The PDK used here is IHP SG13G2 with a modified .lib file: the timing, capacitance and power values were changed, while the .lef, .gds and wire RC files are unchanged. All results below are for the modified .lib, and differ from what the original PDK gives.

File: src/rtl/vlog_fifo_ctl.sv
// vlog_fifo_ctl: parametrised synchronous FIFO controller with valid/ready
// handshakes on both sides and a selectable full-condition mode.
//
// Handshake semantics (both sides): a transfer happens at the rising clk edge
// in which valid and ready are both 1. valid never depends on ready.
//   push = in_valid & in_ready, pop = out_valid & out_ready.
//
// Parameters:
//   WIDTH       data bits per entry (1..64)
//   DEPTH       entries, power of two (2..256)
//   AFULL_LEVEL occupancy at or above which afull asserts
//   LOSSY       0 = backpressure when full, 1 = overwrite oldest when full
//
// Ports:
//   clk        rising-edge clock
//   rst        synchronous active-high reset
//   in_valid   producer has a word
//   in_ready   FIFO accepts the word this cycle
//   in_data    write data
//   out_valid  head entry is valid
//   out_ready  consumer takes the head this cycle
//   out_data   head entry (show-ahead, combinational from the array)
//   count      current occupancy 0..DEPTH
//   afull      count >= AFULL_LEVEL
//   drop_cnt   saturating count of overwritten entries (0 when LOSSY=0)
//
// Optional macro VLOG_FIFO_PARITY_EN adds per-entry even parity:
//   par_inject  inverts the stored parity bit of the word pushed this cycle
//   out_perr    head is valid and its parity does not match its data
module vlog_fifo_ctl #(
  parameter int WIDTH       = 8,
  parameter int DEPTH       = 8,
  parameter int AFULL_LEVEL = DEPTH - 2,
  parameter int LOSSY       = 0
) (
  input  logic                       clk,
  input  logic                       rst,
  input  logic                       in_valid,
  output logic                       in_ready,
  input  logic [WIDTH-1:0]           in_data,
  output logic                       out_valid,
  input  logic                       out_ready,
  output logic [WIDTH-1:0]           out_data,
  output logic [$clog2(DEPTH):0]     count,
  output logic                       afull,
  output logic [7:0]                 drop_cnt
`ifdef VLOG_FIFO_PARITY_EN
  ,
  input  logic                       par_inject,
  output logic                       out_perr
`endif
);

  localparam int AW = $clog2(DEPTH);
  localparam int CW = AW + 1;

  logic [WIDTH-1:0] r_mem [DEPTH];
  logic [AW-1:0]    r_wr_ptr;
  logic [AW-1:0]    r_rd_ptr;
  logic [CW-1:0]    r_count;
  logic [7:0]       r_drop_cnt;

  logic w_full;
  logic w_push;
  logic w_pop;
  logic w_drop;

  assign w_full    = (r_count == CW'(DEPTH));
  assign out_valid = (r_count != '0);
  assign in_ready  = (LOSSY != 0) ? 1'b1 : !w_full;
  assign w_push    = in_valid & in_ready;
  assign w_pop     = out_valid & out_ready;
  // Overwrite-oldest: only when full and nobody frees a slot this cycle.
  assign w_drop    = (LOSSY != 0) && w_full && w_push && !w_pop;

  assign out_data  = r_mem[r_rd_ptr];
  assign count     = r_count;
  assign afull     = (r_count >= CW'(AFULL_LEVEL));
  assign drop_cnt  = r_drop_cnt;

  // Storage is deliberately not reset; writes are blocked during reset so the
  // reset cycle has no side effects.
  always_ff @(posedge clk) begin
    if (!rst && w_push) begin
      r_mem[r_wr_ptr] <= in_data;
    end
  end

  always_ff @(posedge clk) begin
    if (rst) begin
      r_wr_ptr   <= '0;
      r_rd_ptr   <= '0;
      r_count    <= '0;
      r_drop_cnt <= '0;
    end else begin
      if (w_push) begin
        r_wr_ptr <= r_wr_ptr + AW'(1);
      end
      // A drop advances the read pointer past the overwritten oldest entry.
      if (w_pop || w_drop) begin
        r_rd_ptr <= r_rd_ptr + AW'(1);
      end
      if (w_push && !w_pop && !w_drop) begin
        r_count <= r_count + CW'(1);
      end else if (w_pop && !w_push) begin
        r_count <= r_count - CW'(1);
      end
      if (w_drop && (r_drop_cnt != 8'hFF)) begin
        r_drop_cnt <= r_drop_cnt + 8'd1;
      end
    end
  end

`ifdef VLOG_FIFO_PARITY_EN
  logic r_par [DEPTH];

  always_ff @(posedge clk) begin
    if (!rst && w_push) begin
      r_par[r_wr_ptr] <= (^in_data) ^ par_inject;
    end
  end

  assign out_perr = out_valid & ((^out_data) != r_par[r_rd_ptr]);
`endif

endmodule

File: config.mk
export PLATFORM = ihp-sg13g2
export DESIGN_NAME = vlog_fifo_ctl
export DESIGN_NICKNAME = d
export VERILOG_FILES = /design/src/rtl/vlog_fifo_ctl.sv
export SDC_FILE = /design/constraint.sdc
export NUM_CORES = 1
export LEC_CHECK = 0
export ABC_AREA = 0
export BUFFER_PORTS_ARGS = -buffer_cell sg13g2_buf_2
export CAP_MARGIN = 5
export CORE_UTILIZATION = 55
export CTS_BUF_LIST = sg13g2_buf_8
export CTS_CLUSTER_DIAMETER = 200
export DETAILED_ROUTE_END_ITERATION = 10
export GPL_TIMING_DRIVEN = 0
export LIB_FILES = /design/modified/sg13g2_stdcell_typ_1p20V_25C.lib
export PLACE_DENSITY = 0.77
export SETUP_SLACK_MARGIN = 0.1
export SLEW_MARGIN = 40
export SYNTH_ARGS = -nofsm -noshare
export SYNTH_HDL_FRONTEND = slang
export SYNTH_SLANG_ARGS = --single-unit
File: constraint.sdc
create_clock -name clk -period 2.25 [get_ports clk]
set_input_delay 0.5625 -clock clk [delete_from_list [all_inputs] [get_ports clk]]
set_output_delay 0.5625 -clock clk [all_outputs]
set_load 0.05 [all_outputs]
File: ihp-sg13g2_excerpts/config.mk
# Excerpt of ihp-sg13g2/config.mk
# A value set with ?= is a default, which the design's own settings replace.
export DONT_USE_CELLS += \
sg13g2_lgcp_1 \
sg13g2_sighold \
sg13g2_slgcp_1 \
sg13g2_dfrbp_2
export CORE_MARGIN ?= 17.5
export PLACE_DENSITY ?= 0.65
export MIN_ROUTING_LAYER    ?= Metal2
export MAX_ROUTING_LAYER    ?= Metal5
File: ihp-sg13g2_excerpts/tech.lef
# Excerpt of ihp-sg13g2/lef/sg13g2_tech.lef
LAYER Metal2
  TYPE ROUTING ;
  DIRECTION VERTICAL ;
  PITCH 0.48 ;
  WIDTH 0.20 ;
END Metal2
LAYER Metal3
  TYPE ROUTING ;
  DIRECTION HORIZONTAL ;
  PITCH 0.42 ;
  WIDTH 0.20 ;
END Metal3
LAYER Metal4
  TYPE ROUTING ;
  DIRECTION VERTICAL ;
  PITCH 0.48 ;
  WIDTH 0.20 ;
END Metal4
LAYER Metal5
  TYPE ROUTING ;
  DIRECTION HORIZONTAL ;
  PITCH 0.42 ;
  WIDTH 0.20 ;
END Metal5
# Excerpt of ihp-sg13g2/lef/sg13g2_stdcell.lef
SITE CoreSite
  CLASS CORE ;
  SIZE 0.48 BY 3.78 ;
END CoreSite
File: ihp-sg13g2_excerpts/setRC.tcl
# Excerpt of ihp-sg13g2/setRC.tcl
# Resistance in kohm and capacitance in pF, per um of wire. Final timing uses extracted values instead.
set_layer_rc -layer Metal2 -resistance 2.53519E-03 -capacitance 1.69121E-04
set_layer_rc -layer Metal3 -resistance 1.54329E-03 -capacitance 1.82832E-04
set_layer_rc -layer Metal4 -resistance 6.31424E-04 -capacitance 1.66454E-04
set_layer_rc -layer Metal5 -resistance 6.84051E-04 -capacitance 8.57431E-05
set_wire_rc -signal -resistance 2.07259E-03 -capacitance 1.73072E-04
set_wire_rc -clock -resistance 2.48603E-03 -capacitance 1.44812E-04
File: ihp-sg13g2_excerpts/modified/cells.lib
/* modified .lib (not the original values) */
/* Excerpt of the modified library that the flow read. It holds, for a selection of cell families,
   the type with the most instances after synthesis of run 1. Some cells of the worst setup path
   after synthesis of run 1 are included. Delay tables are given for some arcs of that path, cut to
   the rows and columns near its slews and loads. Of an arc's conditions, only those that set its
   delay on the path are kept. Further tables are examples, with their first few index points only.
   Other cells, attributes and tables are omitted. */
/* /design/modified/sg13g2_stdcell_typ_1p20V_25C.lib (modified) */
library (sg13g2_stdcell_typ_1p20V_25C) {
  delay_model : table_lookup;
  capacitive_load_unit (1,pf);
  leakage_power_unit : "1pW";
  time_unit : "1ns";
  voltage_unit : "1V";
  nom_voltage : 1.2;
  power_lut_template (POWER_7x7ds1) {
    variable_1 : input_transition_time;
    variable_2 : total_output_net_capacitance;
  }
  lu_table_template (TIMING_DELAY_7x7ds1) {
    variable_1 : input_net_transition;
    variable_2 : total_output_net_capacitance;
  }
  power_lut_template (passive_POWER_7x1ds1) {
    variable_1 : input_transition_time;
  }
  cell (sg13g2_a21o_1) {
    area : 12.7008;
    cell_leakage_power : 113.973;
    pin (X) {
      direction : "output";
      function : "((A1*A2)+B1)";
      max_capacitance : 0.3;
      timing () {
        related_pin : "A1";
        timing_sense : positive_unate;
        timing_type : combinational;
        cell_rise (TIMING_DELAY_7x7ds1) {
          index_1 ("0.0186, 0.0966, 0.174");
          index_2 ("0.001, 0.0234, 0.039");
          values ( \
            "0.0880379, 0.165091, 0.213066", \
            "0.127141, 0.20433, 0.252282", \
            "0.154853, 0.233267, 0.281255" \
          );
        }
      }
    }
    pin (A1) {
      direction : "input";
      capacitance : 0.00361438;
    }
    pin (A2) {
      direction : "input";
      capacitance : 0.00373376;
    }
    pin (B1) {
      direction : "input";
      capacitance : 0.00350007;
    }
  }
  cell (sg13g2_and3_1) {
    area : 12.7008;
    cell_leakage_power : 174.528;
    pin (X) {
      direction : "output";
      function : "(A*B*C)";
      max_capacitance : 0.3;
      timing () {
        related_pin : "A";
        timing_sense : positive_unate;
        timing_type : combinational;
        cell_rise (TIMING_DELAY_7x7ds1) {
          index_1 ("0.0186, 0.0966");
          index_2 ("0.001, 0.0234, 0.039");
          values ( \
            "0.0773143, 0.142337, 0.180145", \
            "0.104662, 0.170123, 0.208179" \
          );
        }
      }
    }
    pin (A) {
      direction : "input";
      capacitance : 0.00256108;
    }
    pin (B) {
      direction : "input";
      capacitance : 0.00253955;
    }
    pin (C) {
      direction : "input";
      capacitance : 0.0025477;
    }
  }
  cell (sg13g2_buf_1) {
    area : 7.2576;
    cell_leakage_power : 80.5314;
    pin (X) {
      direction : "output";
      function : "A";
      max_capacitance : 0.3;
      internal_power () {
        related_pin : "A";
        rise_power (POWER_7x7ds1) {
          index_1 ("0.0186, 0.0966");
          index_2 ("0.001, 0.0234, 0.039");
          values ( \
            "0.00611443, 0.00655313, 0.00654186", \
            "0.00582406, 0.00618365, 0.00626582" \
          );
        }
      }
    }
    pin (A) {
      direction : "input";
      capacitance : 0.0026029;
    }
  }
  cell (sg13g2_buf_4) {
    area : 14.5152;
    pin (X) {
      direction : "output";
      function : "A";
      max_capacitance : 1.2;
      timing () {
        related_pin : "A";
        timing_sense : positive_unate;
        timing_type : combinational;
        cell_rise (TIMING_DELAY_7x7ds1) {
          index_1 ("0.0186, 0.0966");
          index_2 ("0.001, 0.0936, 0.156, 0.2592");
          values ( \
            "0.0786576, 0.162584, 0.211448, 0.291173", \
            "0.124944, 0.210183, 0.258793, 0.338688" \
          );
        }
      }
    }
    pin (A) {
      direction : "input";
      capacitance : 0.00425747;
    }
  }
  cell (sg13g2_dfrbpq_1) {
    area : 48.9888;
    cell_leakage_power : 474.78;
    pin (Q) {
      direction : "output";
      function : "IQ";
      max_capacitance : 0.3;
      timing () {
        related_pin : "CLK";
        timing_sense : non_unate;
        timing_type : rising_edge;
        cell_rise (TIMING_DELAY_7x7ds1) {
          index_1 ("0.0186, 0.0966");
          index_2 ("0.001, 0.0234");
          values ( \
            "0.164128, 0.232634", \
            "0.203577, 0.272687" \
          );
        }
      }
    }
    pin (CLK) {
      direction : "input";
      capacitance : 0.00265889;
      internal_power () {
        rise_power (passive_POWER_7x1ds1) {
          index_1 ("0.0186, 0.0966");
          values ( \
            "0.0086165, 0.00831519" \
          );
        }
      }
    }
    pin (D) {
      direction : "input";
      capacitance : 0.00136284;
    }
    pin (RESET_B) {
      direction : "input";
      capacitance : 0.00488319;
    }
    ff (IQ,IQN) {
      clear : "RESET_B'";
      clocked_on : "CLK";
      next_state : "D";
    }
  }
  cell (sg13g2_inv_1) {
    area : 5.4432;
    cell_leakage_power : 74.3438;
    pin (Y) {
      direction : "output";
      function : "!(A)";
      max_capacitance : 0.3;
      timing () {
        related_pin : "A";
        timing_sense : negative_unate;
        timing_type : combinational;
        cell_rise (TIMING_DELAY_7x7ds1) {
          index_1 ("0.0186, 0.0966");
          index_2 ("0.001, 0.0234, 0.039");
          values ( \
            "0.0195365, 0.0806521, 0.12173", \
            "0.0378417, 0.12101, 0.163725" \
          );
        }
      }
    }
    pin (A) {
      direction : "input";
      capacitance : 0.0030395;
    }
  }
  cell (sg13g2_mux2_1) {
    area : 18.144;
    cell_leakage_power : 322.704;
    pin (X) {
      direction : "output";
      function : "(!S*A0)+(S*A1)";
      max_capacitance : 0.3;
      timing () {
        related_pin : "A1";
        timing_sense : positive_unate;
        timing_type : combinational;
        cell_fall (TIMING_DELAY_7x7ds1) {
          index_1 ("0.0186, 0.0966");
          index_2 ("0.0234, 0.039, 0.0648");
          values ( \
            "0.171768, 0.209285, 0.267736", \
            "0.204437, 0.242149, 0.300674" \
          );
        }
      }
      internal_power () {
        related_pin : "S";
        rise_power (POWER_7x7ds1) {
          index_1 ("0.0186, 0.0966");
          index_2 ("0.001, 0.0234, 0.039");
          values ( \
            "0.00816909, 0.00851163, 0.00853638", \
            "0.00808689, 0.00841206, 0.00846462" \
          );
        }
      }
    }
    pin (A0) {
      direction : "input";
      capacitance : 0.00297519;
    }
    pin (A1) {
      direction : "input";
      capacitance : 0.00308653;
    }
    pin (S) {
      direction : "input";
      capacitance : 0.00540383;
    }
  }
  cell (sg13g2_mux4_1) {
    area : 38.1024;
    pin (X) {
      direction : "output";
      function : "(A0*(!S0*!S1))+(A1*(S0*!S1))+(A2*(!S0*S1))+(A3*(S0*S1))";
      max_capacitance : 0.3;
      timing () {
        related_pin : "S0";
        timing_sense : negative_unate;
        timing_type : combinational;
        when : "(A2 * !A3 * S1)";
        cell_fall (TIMING_DELAY_7x7ds1) {
          index_1 ("0.0186, 0.0966, 0.174");
          index_2 ("0.001, 0.0234");
          values ( \
            "0.194835, 0.275779", \
            "0.234428, 0.315231", \
            "0.259685, 0.3404" \
          );
        }
      }
    }
    pin (A0) {
      direction : "input";
      capacitance : 0.00297717;
    }
    pin (A1) {
      direction : "input";
      capacitance : 0.00295292;
    }
    pin (A2) {
      direction : "input";
      capacitance : 0.00297572;
    }
    pin (A3) {
      direction : "input";
      capacitance : 0.00304181;
    }
    pin (S0) {
      direction : "input";
      capacitance : 0.00882619;
    }
    pin (S1) {
      direction : "input";
      capacitance : 0.00536931;
    }
  }
  cell (sg13g2_nand2_2) {
    area : 10.8864;
    cell_leakage_power : 215.197;
    pin (Y) {
      direction : "output";
      function : "!(A*B)";
      max_capacitance : 0.6;
      timing () {
        related_pin : "A";
        timing_sense : negative_unate;
        timing_type : combinational;
        cell_rise (TIMING_DELAY_7x7ds1) {
          index_1 ("0.0186, 0.0966, 0.174");
          index_2 ("0.001, 0.0468, 0.078");
          values ( \
            "0.0226937, 0.0962293, 0.144373", \
            "0.0432588, 0.143581, 0.193395", \
            "0.0531954, 0.180889, 0.2366" \
          );
        }
      }
    }
    pin (A) {
      direction : "input";
      capacitance : 0.00766052;
    }
    pin (B) {
      direction : "input";
      capacitance : 0.00782699;
    }
  }
  cell (sg13g2_nor2_1) {
    area : 7.2576;
    cell_leakage_power : 128.531;
    pin (Y) {
      direction : "output";
      function : "!(A+B)";
      max_capacitance : 0.3;
      timing () {
        related_pin : "A";
        timing_sense : negative_unate;
        timing_type : combinational;
        cell_rise (TIMING_DELAY_7x7ds1) {
          index_1 ("0.0186, 0.0966, 0.174");
          index_2 ("0.001, 0.0234, 0.039");
          values ( \
            "0.0419479, 0.172917, 0.262696", \
            "0.0656106, 0.20404, 0.294121", \
            "0.078468, 0.231196, 0.322426" \
          );
        }
      }
    }
    pin (A) {
      direction : "input";
      capacitance : 0.00422655;
    }
    pin (B) {
      direction : "input";
      capacitance : 0.00405749;
    }
  }
  cell (sg13g2_o21ai_1) {
    area : 9.072;
    cell_leakage_power : 159.566;
    pin (Y) {
      direction : "output";
      function : "!((A1+A2)*B1)";
      max_capacitance : 0.3;
      timing () {
        related_pin : "A1";
        timing_sense : negative_unate;
        timing_type : combinational;
        cell_rise (TIMING_DELAY_7x7ds1) {
          index_1 ("0.0186, 0.0966, 0.174");
          index_2 ("0.001, 0.0234");
          values ( \
            "0.0427786, 0.143121", \
            "0.0610229, 0.16386", \
            "0.0728858, 0.18161" \
          );
        }
      }
    }
    pin (A1) {
      direction : "input";
      capacitance : 0.00357384;
    }
    pin (A2) {
      direction : "input";
      capacitance : 0.00354104;
    }
    pin (B1) {
      direction : "input";
      capacitance : 0.00340221;
    }
  }
  cell (sg13g2_or2_1) {
    area : 9.072;
    cell_leakage_power : 133.278;
    pin (X) {
      direction : "output";
      function : "(A+B)";
      max_capacitance : 0.3;
      timing () {
        related_pin : "A";
        timing_sense : positive_unate;
        timing_type : combinational;
        cell_rise (TIMING_DELAY_7x7ds1) {
          index_1 ("0.0186, 0.0966");
          index_2 ("0.001, 0.0234");
          values ( \
            "0.037202, 0.0807451", \
            "0.0617301, 0.105618" \
          );
        }
      }
    }
    pin (A) {
      direction : "input";
      capacitance : 0.00254281;
    }
    pin (B) {
      direction : "input";
      capacitance : 0.00236603;
    }
  }
  cell (sg13g2_tiehi) {
    area : 7.2576;
    cell_leakage_power : 91.7444;
    pin (L_HI) {
      direction : "output";
      function : "1";
    }
  }
  cell (sg13g2_xor2_1) {
    area : 14.5152;
    cell_leakage_power : 140.461;
    pin (X) {
      direction : "output";
      function : "(A^B)";
      max_capacitance : 0.3;
      timing () {
        related_pin : "A";
        timing_sense : non_unate;
        timing_type : combinational;
        cell_rise (TIMING_DELAY_7x7ds1) {
          index_1 ("0.0186, 0.0966");
          index_2 ("0.001, 0.0234");
          values ( \
            "0.0540281, 0.175414", \
            "0.0803524, 0.205866" \
          );
        }
      }
    }
    pin (A) {
      direction : "input";
      capacitance : 0.00568782;
    }
    pin (B) {
      direction : "input";
      capacitance : 0.00508425;
    }
  }
}
Results with the modified .lib:
The excerpt's cells in the synthesized netlist of run 1

Instances and area:

| cell type                     | number | total area (µm²) |
|---|---|---|
| dfrbpq_1                      | 77     | 3,772.1 |
| mux2_1                        | 74     | 1,342.7 |
| mux4_1                        | 16     | 609.6 |
| buf_1                         | 12     | 87.1 |
| nor2_1                        | 10     | 72.6 |
| nand2_2                       | 5      | 54.4 |
| buf_4                         | 4      | 58.1 |
| a21o_1                        | 4      | 50.8 |
| o21ai_1                       | 4      | 36.3 |
| xor2_1                        | 3      | 43.5 |
| and3_1                        | 3      | 38.1 |
| inv_1                         | 3      | 16.3 |
| or2_1                         | 2      | 18.1 |
| tiehi                         | 1      | 7.3 |
| types not in the excerpt (21) | 39     | 468.1 |
| all cells                     | 257    | 6,675.2 |

Slew, load and delay along the worst setup path after synthesis of run 1

OpenSTA, ideal clock, no wires.

Path kind: register -> output
Launch clock arrival: 0.0000 ns

Arcs:

| cell type | pins   | transitions | input slew (ns) | output load (pF) | cell delay (ns) |
|---|---|---|---|---|---|
| dfrbpq_1  | CLK->Q | rise->rise  | 0.0000          | 0.0044           | 0.1652 |
| buf_4     | A->X   | rise->rise  | 0.0319          | 0.0676           | 0.1470 |
| buf_4     | A->X   | rise->rise  | 0.0916          | 0.1052           | 0.2161 |
| mux4_1    | S0->X  | rise->fall  | 0.1320          | 0.0030           | 0.2534 |
| mux2_1    | A1->X  | fall->fall  | 0.0395          | 0.0500           | 0.2430 |

Arrival time: 1.0247 ns
Required time: 1.6875 ns
Slack: 0.6628 ns

Results with the modified .lib:
==> metrics.yaml, run 1 <==
io_pins: 35
synth_top_area_share_pct: 56.5
hp-class: "register to register"
start_kind: "register"
critPathBufInv: 4
ys_types: 35
synth-compound-area-share_pct: 2.72
clk_latency_ps: 270
worstSetupPathType: "register to output pin"
place_hpwl_mm: 7.31
antenna_found_initial: 0
drt_wl_total_mm: 10.3
grt_pass1_vias: 2375
gp_congestion: 0.492
ctsResizeCount: 5
synthXorXnorAreaFrac_pct: 0.870
crit_chain: "buf_4 -> buf_4 -> buf_8 -> mux4_1 -> mux2_1 -> buf_2"
crit_path_max_incr_delay_ps: 250
fin_skew_ps: 3.77
yosys.area.top_type: "dfrbpq_1"
drv_fanout: 1
synth_area_um2: 6680
fin_crit_sh_pct: 91.0
slew_viol_final: 0
crit_slowest_cell: "mux4_1"
antenna_left: 0
syn_inst: 257
crit_path_frequent_cell: "buf_4"
multiInputGateArea_um2: 2640
switching_power_uw: 661
final-setup-viol-count: 0
die_w_um: 145
initial_core_util_pct: 57.6
first_pass_iters: 4
clock.fmax_mhz: 488
nFillCells: 516
synth_warnings: 1
hold_viol: 0
switching_share_pct: 21.5
drive_above_1_share_pct: 16.8
yosys.area_share.simple_pct: 6.71
worstSetupEndpointType: "output pin"
port_buffers: 24
setup_tns_ps: 0
clockBufferDepth: 2
clock_power_share_pct: 30.9
synthToLayoutAreaGrowth_pct: 19.9
die_h_um: 145
outcome: "finished with violations"
slew_headroom_pct: 85.0
diodes: 0
layout_min_cycle_time_ps: 2050
leakage_nw: 384
cts_sinks: 77
regArea_um2: 3770
grt_usage_pct: 7.00
cts_hold_buf: 0
power_frac_seq_pct: 54.4
rsz0062_at_grt: "false"
p_int_mw: 2.42
final_area_um2: 8010
post-route-drc-count: 0
taps: 0
die_area_um2: 21100
ir_worst_vdd_mv: 5.78
violations: "max-fanout violations"
clkTransAtPathRegs_ps: 30
power_mw: 3.08
synth_comb_area_leader: "multiplexers"
synthMuxAreaShare_pct: 29.2
viasPerCell: 5.59
grt_pass1_wl_mm: 16.1
detailroute.via_count: 2201
cp.arrival_ps: 1490
cts_max_level: 4
placed_area_um2: 7570
grt-ovfl-total: 0
p_comb_share_pct: 14.7
numCtsBuffers: 17
powerDensity_nw_per_um2: 385
critical-path-top-delay-family: "buffers and inverters"
cts_tree: "done"
worst_slew_pin_slew_ps: 375
initialDrtViolationCount: 132
avgSynthCellArea_um2: 26.0
avgRoutedWirePerCell_um: 26.2
cts-root-buf: "buf_8"
grt_max_degree: 17
postCtsSetupBuffers: 0
rows: 28
ys.flop_type: "dfrbpq_1"
path_max_fanout: 8
drv_cap: 0
ys_seq_elements: 77
nets: 405
synth_area_leaders: "dfrbpq_1, mux2_1, mux4_1"
crit_required_ps: 1690
seq_area_frac_synth_pct: 56.5
core_area_um2: 11600
-- worst register-to-register path: stages (launching register included) --
cell and delay, ps:
dfrbpq_1 250, buf_16 110, buf_1 190, nor2_2 150, a21oi_2 200, and3_1 150
buf_4 110, buf_1 300, mux2_1 240
-- area by class of cell --
cell class	instances	share of cell area (%)
sequential	77	47.1
clock inverter	3	0.204
multi-input combinational	155	33.0
inverter	3	0.204
clock buffer	17	5.01
buffer	20	2.92
timing repair buffer	34	3.85
tie	85	7.71
-- cells in the mapped netlist (3+ instances only) --
library cell	instances
inv_1	3
nand3b_1	3
xor2_1	3
a21o_1	4
nand2_2	5
nand2b_1	4
nor2_1	10
and3_1	3
a21oi_1	4
buf_4	4
mux4_1	16
nand4_1	3
mux2_1	74
buf_1	12
o21ai_1	4
nand3_1	3
dfrbpq_1	77
-- sequential cells by signal (all words and copies together) (netlist names), named ones only --
signal / cells
count: 4
r_rd_ptr: 3
r_wr_ptr: 3
r_mem: 64
-- cell families after synthesis --
group           Yosys count
compound gates           16
mux                      90
other cells               2
xor+xnor                  4
flops                    77
buf+inv                  23
simple gates             45
-- power by group through the flow --
stage / clock [mW] / sequential [mW] / combinational [mW]
finish: 0.953 / 1.67 / 0.452
global route: 1.02 / 1.69 / 0.487
CTS: 0.968 / 1.68 / 0.454
detailed placement: 0 / 1.69 / 0.452
global placement: 0 / 1.69 / 0.437
floorplan: 0 / 1.68 / 0.344
-- path summary, 6_finish.rpt --
kind | endpoint | slack (ps) | depth (start not counted) | startpoint
max | out_data[4] | 200 | 6 | register
min | r_mem[7][5] | 330 | 1 | r_mem[7][5]
max reg2reg | r_mem[3][3] | 440 | 8 | count[1]
min reg2reg | r_mem[7][5] | 330 | 1 | r_mem[7][5]
-- layer usage --
metal / wire length (um) / global-route usage, % / vias up
Metal5: 0 / 0 / -
Metal2: 5570 / 17.8 / 981
Metal1: - / - / 1190
Metal4: 167 / 0 / 0
Metal3: 4580 / 11.1 / 30
-- metrics by stage --
stage / utilization [%] / worst slack (ps) / hold slack, ps / cells
2_1_floorplan: - / 663 / 310 / 340
3_3_place_gp: 64.7 / 464 / 320 / 364
3_5_place_dp: 65.3 / 81.5 / 322 / 374
4_1_cts: 69.1 / 185 / 333 / 394
5_1_grt: 69.1 / 128 / 339 / 394
6_report: 69.1 / 202 / 329 / 394
-- layout by cell type (no fill, tap or decap), types with 5 or more instances in the layout --
master | netlist | layout
dfrbpq_1 | 77 | 77
tiehi | 1 | 77
mux2_1 | 74 | 74
buf_2 | 2 | 28
buf_1 | 12 | 19
buf_8 | 1 | 19
mux4_1 | 16 | 16
nor2_1 | 10 | 10
tielo | 1 | 8
inv_1 | 3 | 6
nand2_2 | 5 | 5
No activity file was read; power rests on OpenSTA's default activity.
==> inputs of run 2 (changes only) <==
--- a/config.mk
+++ b/config.mk
@@ -5,7 +5,7 @@
 export SDC_FILE = /design/constraint.sdc
 export NUM_CORES = 1
 export LEC_CHECK = 0
-export ABC_AREA = 0
+export ABC_AREA = 1
 export BUFFER_PORTS_ARGS = -buffer_cell sg13g2_buf_2
 export CAP_MARGIN = 5
 export CORE_UTILIZATION = 55
@@ -16,6 +16,7 @@
 export LIB_FILES = /design/modified/sg13g2_stdcell_typ_1p20V_25C.lib
 export PLACE_DENSITY = 0.77
 export SETUP_SLACK_MARGIN = 0.1
+export SKIP_LAST_GASP = 1
 export SLEW_MARGIN = 40
 export SYNTH_ARGS = -nofsm -noshare
 export SYNTH_HDL_FRONTEND = slang
Results with the modified .lib:
==> run 2 against run 1 <==
Against the previous run:
- the run still ends with max-fanout violations unresolved
- critical path depth is 2 higher
- die area rose by 4.4%
- clock skew is 1.8 ps higher
- clock power is 1% lower
- combinational power rose by 93%
- worst hold slack lost 32 ps
- worst setup slack improved by 27 ps
- highest routed layer unchanged
==> metrics.yaml, run 2 <==
rsz0062_at_grt: "false"
power_mw: 3.65  # +18%
numCtsBuffers: 17  # unchanged
seq_area_frac_synth_pct: 53.4  # -3.1 points
hp-class: "register to register"
synth_most_common_cell: "o21ai_1"
clock.fmax_mhz: 495  # +1.3%
start_kind: "register"
gp_congestion: 0.463  # -6.0%
rr_worst_depth: 12  # +4
detailroute.via_count: 3212  # +46%
ys_types: 29  # -17%
synth_top_area_share_pct: 53.4  # -3.1 points
cts_sinks: 77  # unchanged
cp.arrival_ps: 1460  # -30 ps
ctsResizeCount: 1  # -4
setup_tns_ps: 0  # unchanged
cts_tree: "done"
ys_seq_elements: 77  # unchanged
layout_common_cells: "o21ai_1, dfrbpq_1, tiehi"
crit_required_ps: 1690  # about the same
syn_inst: 439  # +71%
worst_slew_pin_slew_ps: 282  # -93.0 ps
switching_share_pct: 28.5  # +7.0 points
clk_latency_ps: 270  # about the same
grt_usage_pct: 8.56  # +1.6 points
final-setup-viol-count: 0  # unchanged
core_area_um2: 12400  # +6.8%
slew_headroom_pct: 88.7  # +3.7 points
post-route-drc-count: 0  # unchanged
p_int_mw: 2.61  # +7.8%
ys.flop_type: "dfrbpq_1"
io_pins: 35  # unchanged
crit_slowest_cell: "dfrbpq_1"
cts_max_level: 4  # unchanged
fin_crit_sh_pct: 89.8  # -1.2 points
drv_fanout: 1  # unchanged
largest-register: "r_mem"
clock_power_share_pct: 25.8  # -5.1 points
r2r_end: "r_mem[0][6]"
critical-path-top-delay-family: "buffers and inverters"
nets: 596  # +47%
crit_path_max_incr_delay_ps: 170  # -80 ps
place_hpwl_mm: 9.82  # +34%
wl_metal3_mm: 5.12  # +12%
violations: "max-fanout violations"
synth_warnings: 1  # unchanged
hold_path.startpoint: "r_mem[6][5]"
switching_power_mw: 1.04  # +57%
fin_skew_ps: 5.61  # +1.85 ps
clkTransAtPathRegs_ps: 30  # about the same
r2r_slack_ps: 710  # +270 ps
drt_wl_total_mm: 12.9  # +25%
initial_core_util_pct: 57.1  # -0.52 points
grt_pass1_vias: 3187  # +34%
path_max_fanout: 8  # unchanged
worstSetupEndpointType: "output pin"
rows: 29  # +3.6%
cts_hold_buf: 0  # unchanged
ys_top_cells_by_count: "o21ai_1, dfrbpq_1, nand2_1, inv_1, nor2_1"
p_comb_share_pct: 24.0  # +9.3 points
yosys.area.top_type: "dfrbpq_1"
hold_depth: 2  # +1
synthToLayoutAreaGrowth_pct: 19.8
whs_ps: 297  # -31.6 ps
hold_viol: 0  # unchanged
final_common_cell: "o21ai_1"
outcome: "finished with violations"
grt_max_degree: 17  # unchanged
drive_above_1_share_pct: 15.0  # -1.7 points
metal2_length_mm: 7.19  # +29%
clockBufferDepth: 2  # unchanged
avgRoutedWirePerCell_um: 22.1  # -16%
taps: 0  # unchanged
avgSynthCellArea_um2: 16.1  # -38%
die_h_um: 148  # +2.2%
synth_area_um2: 7060  # +5.8%
layout_min_cycle_time_ps: 2020  # -27.2 ps
powerDensity_nw_per_um2: 431  # +12%
initialDrtViolationCount: 205  # +55%
synth_area_leaders: "dfrbpq_1, o21ai_1, nand2_1"
leakage_nw: 400  # +4.1%
cts-root-buf: "buf_8"
nFillCells: 601  # +16%
grt_pass1_wl_mm: 20.8  # +29%
first_pass_iters: 4  # unchanged
power_frac_seq_pct: 50.2  # -4.2 points
largest_reg_flops: 64  # unchanged
grt-ovfl-total: 0  # unchanged
slew_viol_final: 0  # unchanged
holdPathEnd: "r_mem[6][5]"
crit_chain: "buf_1 -> inv_2 -> buf_1 -> buf_2 -> o21ai_1 -> o21ai_1 -> mux2_1 -> buf_2"
antenna_found_initial: 0  # unchanged
ir_worst_vdd_mv: 6.48  # +12%
die_w_um: 148  # +2.2%
worstSetupPathType: "register to output pin"
r2r-start: "count[1]"
diodes: 0  # unchanged
postCtsSetupBuffers: 0  # unchanged
die_area_um2: 22000  # +4.4%
viasPerCell: 5.49  # -1.7%
antenna_left: 0  # unchanged
drv_cap: 0  # unchanged
wl_metal4_um: 632  # +280%
critPathBufInv: 5  # +1
port_buffers: 26  # +8.3%
run 2: changes by cell type after synthesis, moves of 5 or more:
| cell | before | now |
|---|---|---|
| inv_1 | 3 | 46 |
| nand2_1 | 2 | 66 |
| mux4_1 | 16 | 0 |
| buf_8 | 1 | 6 |
| buf_1 | 12 | 19 |
| nor2_1 | 10 | 20 |
| mux2_1 | 74 | 8 |
| nand3_1 | 3 | 9 |
| o21ai_1 | 4 | 143 |
run 2: worst max path at each step:
| stage | cells after the start | endpoint | slack, ps | start |
|---|---|---|---|---|
| CTS | 8 | out_data[4] | 130 | register |
| finish | 8 | out_data[4] | 230 | register |
| floorplan | 6 | out_data[0] | 750 | register |
| global route | 8 | out_data[3] | 100 | register |
| global placement | 7 | out_data[4] | 450 | register |
| detailed placement | 12 | r_mem[0][6] | 190 | rst |
run 2: metrics by stage:
step / cell area (um2) / setup WS [ps] / utilization [%] / instances
3_3_place_gp: 7900 / 453 / 63.9 / 548
6_report: 8460 / 229 / 68.4 / 585
3_5_place_dp: 8020 / 188 / 64.9 / 565
2_1_floorplan: 7660 / 747 / - / 522
5_1_grt: 8460 / 98.2 / 68.4 / 585
4_1_cts: 8440 / 125 / 68.3 / 585
run 2: worst min-delay path: stages, from the launching register on:
cell      delay, ps
dfrbpq_1        190
nand2_1          50
o21ai_1          30
run 2: cells by family (layout without fill, tap and decap cells):
kind of cell,Yosys count,in the layout,share of synthesized area [%]
AOI/OAI and AO/OA,146,146,18.8
xor gates and xnor gates,3,3,0.617
buffers and inverters,84,147,11.2
DFF,77,77,53.4
muxes,8,8,2.06
other,2,85,0.206
and+or+nand+nor,119,119,13.8
run 2: final cells by class:
cell class	count	area (um2)	area share (%)
tie cells	85	617	7.29
inverters	48	283	3.35
flip-flops and latches	77	3770	44.6
clock inverters	3	16.3	0.193
plain buffers	36	510	6.03
clock buffers	17	401	4.74
multi-input cells	276	2490	29.4
repair buffers	43	372	4.40
run 2: layer usage:
metal	track usage, %	share of wire, %
Metal5	0	0
Metal4	0.147	4.9
Metal3	12.6	40
Metal2	22.7	56
run 2: power groups by stage:
stage                     clock network (mW)  registers (mW)  logic (mW)
after detailed placement                   0            1.84       0.863
after global routing                    1.01            1.85       0.959
after CTS                              0.958            1.83       0.869
after floorplan                            0            1.85       0.618
after global placement                     0            1.84       0.835
final                                  0.941            1.83       0.874
==> inputs of run 3 (changes only) <==
--- a/config.mk
+++ b/config.mk
@@ -8,6 +8,7 @@
 export ABC_AREA = 1
 export BUFFER_PORTS_ARGS = -buffer_cell sg13g2_buf_2
 export CAP_MARGIN = 5
+export CORE_ASPECT_RATIO = 0.8
 export CORE_UTILIZATION = 55
 export CTS_BUF_LIST = sg13g2_buf_8
 export CTS_CLUSTER_DIAMETER = 200
==> constraint.sdc (replaced) <==
create_clock -name clk -period 2.25 [get_ports clk]
set_input_delay 0.1125 -clock clk [delete_from_list [all_inputs] [get_ports clk]]
set_output_delay 0.1125 -clock clk [all_outputs]
set_load 0.05 [all_outputs]
Results with the modified .lib:
==> run 3 against run 2 <==
Against the previous run:
- the flow still finishes with violations (max-fanout violations)
- worst setup slack improved by 230 ps
- combinational power is 0.8% lower
- die area increased by 0.23%
- worst hold slack worse by 140 ps
- sequential cell count unchanged
- maximum frequency increased by 13%
- critical path type is now input port to register
- critical endpoint is now r_mem[2][4]
- highest routed layer unchanged
==> metrics.yaml, run 3 (synthesized netlist as in run 2, its figures left out) <==
leakage_nw: 404  # +1.2%
postCtsSetupBuffers: 0  # unchanged
cts_tree: "done"
die_area_um2: 22000  # +0.23%
antenna_left: 0  # unchanged
layout_min_cycle_time_ps: 1790  # -230 ps
drv_cap: 0  # unchanged
start_kind: "input port"
crit_path_max_incr_delay_ps: 400  # +230 ps
rsz0062_at_grt: "false"
clock.fmax_mhz: 558  # +13%
cts_sinks: 77  # unchanged
critPathBufInv: 8  # +3
hold_viol: 0  # unchanged
io_pins: 35  # unchanged
drive_above_1_share_pct: 13.5  # -1.6 points
numCtsBuffers: 17  # unchanged
taps: 0  # unchanged
largest_reg_flops: 64  # unchanged
cp.arrival_ps: 1920  # +460 ps
violations: "max-fanout violations"
nets: 597  # +0.17%
hp-class: "input port to register"
final-setup-viol-count: 0  # unchanged
grt_max_degree: 17  # unchanged
rows: 26  # -10%
avgRoutedWirePerCell_um: 21.9  # -0.84%
port_buffers: 26  # unchanged
viasPerCell: 5.29  # -3.7%
powerDensity_nw_per_um2: 432  # about the same
place_hpwl_mm: 10.0  # +1.9%
cts_max_level: 4  # unchanged
final_common_cell: "o21ai_1"
whs_ps: 156  # -141 ps
first_pass_iters: 4  # unchanged
crit_required_ps: 2380  # +690 ps
grt_pass1_wl_mm: 20.3  # -2.5%
worst_slew_pin_slew_ps: 270  # -12.4 ps
worstSetupEndpointType: "register"
die_w_um: 162  # +9.0%
largest-register: "r_mem"
post-route-drc-count: 0  # unchanged
dp_slack_ps: 588  # +399 ps
slew_viol_final: 0  # unchanged
slew_headroom_pct: 89.2  # +0.49 points
crit_slowest_cell: "dlygate4sd3_1"
initialDrtViolationCount: 151  # -26%
cts-root-buf: "buf_8"
detailroute.via_count: 3100  # -3.5%
worst_slack_ps: 459  # +230 ps
clk_latency_ps: 270  # about the same
setup_tns_ps: 0  # unchanged
power_mw: 3.65  # about the same
clkTransAtPathRegs_ps: 30  # about the same
layout_common_cells: "o21ai_1, dfrbpq_1, tiehi"
die_h_um: 136  # -8.1%
drv_fanout: 1  # unchanged
grt-ovfl-total: 0  # unchanged
crit_path_frequent_cell: "buf_1"
clockBufferDepth: 2  # unchanged
worstSetupPathType: "input port to register"
fin_crit_sh_pct: 79.6  # -10 points
placed_area_um2: 8020  # unchanged
synthToLayoutAreaGrowth_pct: 19.8  # unchanged
antenna_found_initial: 0  # unchanged
gp_congestion: 0.479  # +3.5%
nFillCells: 616  # +2.5%
ir_worst_vdd_mv: 16.0  # +150%
stdcell_count: 586  # +0.17%
fin_util_pct: 68.2  # -0.23 points
critical-path-top-delay-family: "buffers and inverters"
grt_usage_pct: 8.32  # -0.23 points
post-place-cells: 565  # unchanged
fin_skew_ps: 3.24  # -2.37 ps
outcome: "finished with violations"
final_area_um2: 8460  # unchanged
initial_core_util_pct: 56.9  # -0.19 points
diodes: 0  # unchanged
path_max_fanout: 8  # unchanged
core_area_um2: 12400  # +0.34%
drt_wl_total_mm: 12.9  # -0.67%
grt_pass1_vias: 3175  # -0.38%
crit_chain: "dlygate4sd3_1 -> buf_2 -> inv_1 -> buf_8 -> buf_1 -> nand2_2 -> nor2_2 -> nand3_1 -> buf_4 -> buf_16 -> buf_1 -> o21ai_1"
run 3: cell count changes in the layout (fill, tap and decap cells not counted):
| cell | previous run | this run |
|---|---|---|
| buf_2 | 37 | 30 |
| dlygate4sd3_1 | 0 | 1 |
| inv_1 | 47 | 49 |
| inv_2 | 2 | 0 |
| buf_1 | 29 | 36 |
run 3: worst paths after layout:
kind | startpoint | endpoint | slack, ps | cells after the start
max | rst | r_mem[2][4] | 460 | 12
min | in_data[3] | r_mem[3][3] | 160 | 3
max reg2reg | count[3] | r_mem[2][5] | 700 | 13
min reg2reg | r_mem[7][1] | r_mem[7][1] | 300 | 2
run 3: routing by layer:
metal,routed length [um],track usage [%],vias to the layer above
Metal1,-,-,1698
Metal2,6950,20.9,1346
Metal3,5530,13.3,56
Metal4,372,0.128,0
Metal5,0,0,-
run 3: repair_timing:
action                     CTS  global route
hold buffers                 1             0
setup endpoints to repair    0             0
hold endpoints to repair     1             0
resized for setup            0             0
run 3: area by class of cell:
type,instances,area [um2],share of cell area [%]
buffer,36,510,6.03
multi-input combinational,276,2490,29.4
clock buffer,17,401,4.74
timing repair buffer,44,376,4.44
inverter,48,279,3.30
tie,85,617,7.29
clock inverter,3,16.3,0.193
sequential,77,3770,44.6
run 3: worst reg2reg max path: stages (launching register included):
cell,delay [ps]
dfrbpq_1,250
inv_4,40
or2_1,70
o21ai_1,90
buf_8,130
inv_8,30
nand2_2,40
nor2_2,60
nand3_1,80
buf_4,170
buf_16,100
buf_1,220
nand2_2,90
o21ai_1,30
run 3: where the power goes:
group / switching (mW) / internal, mW / total, mW
clock network: 0.358 / 0.591 / 0.949
logic: 0.566 / 0.301 / 0.867
registers: 0.119 / 1.71 / 1.83
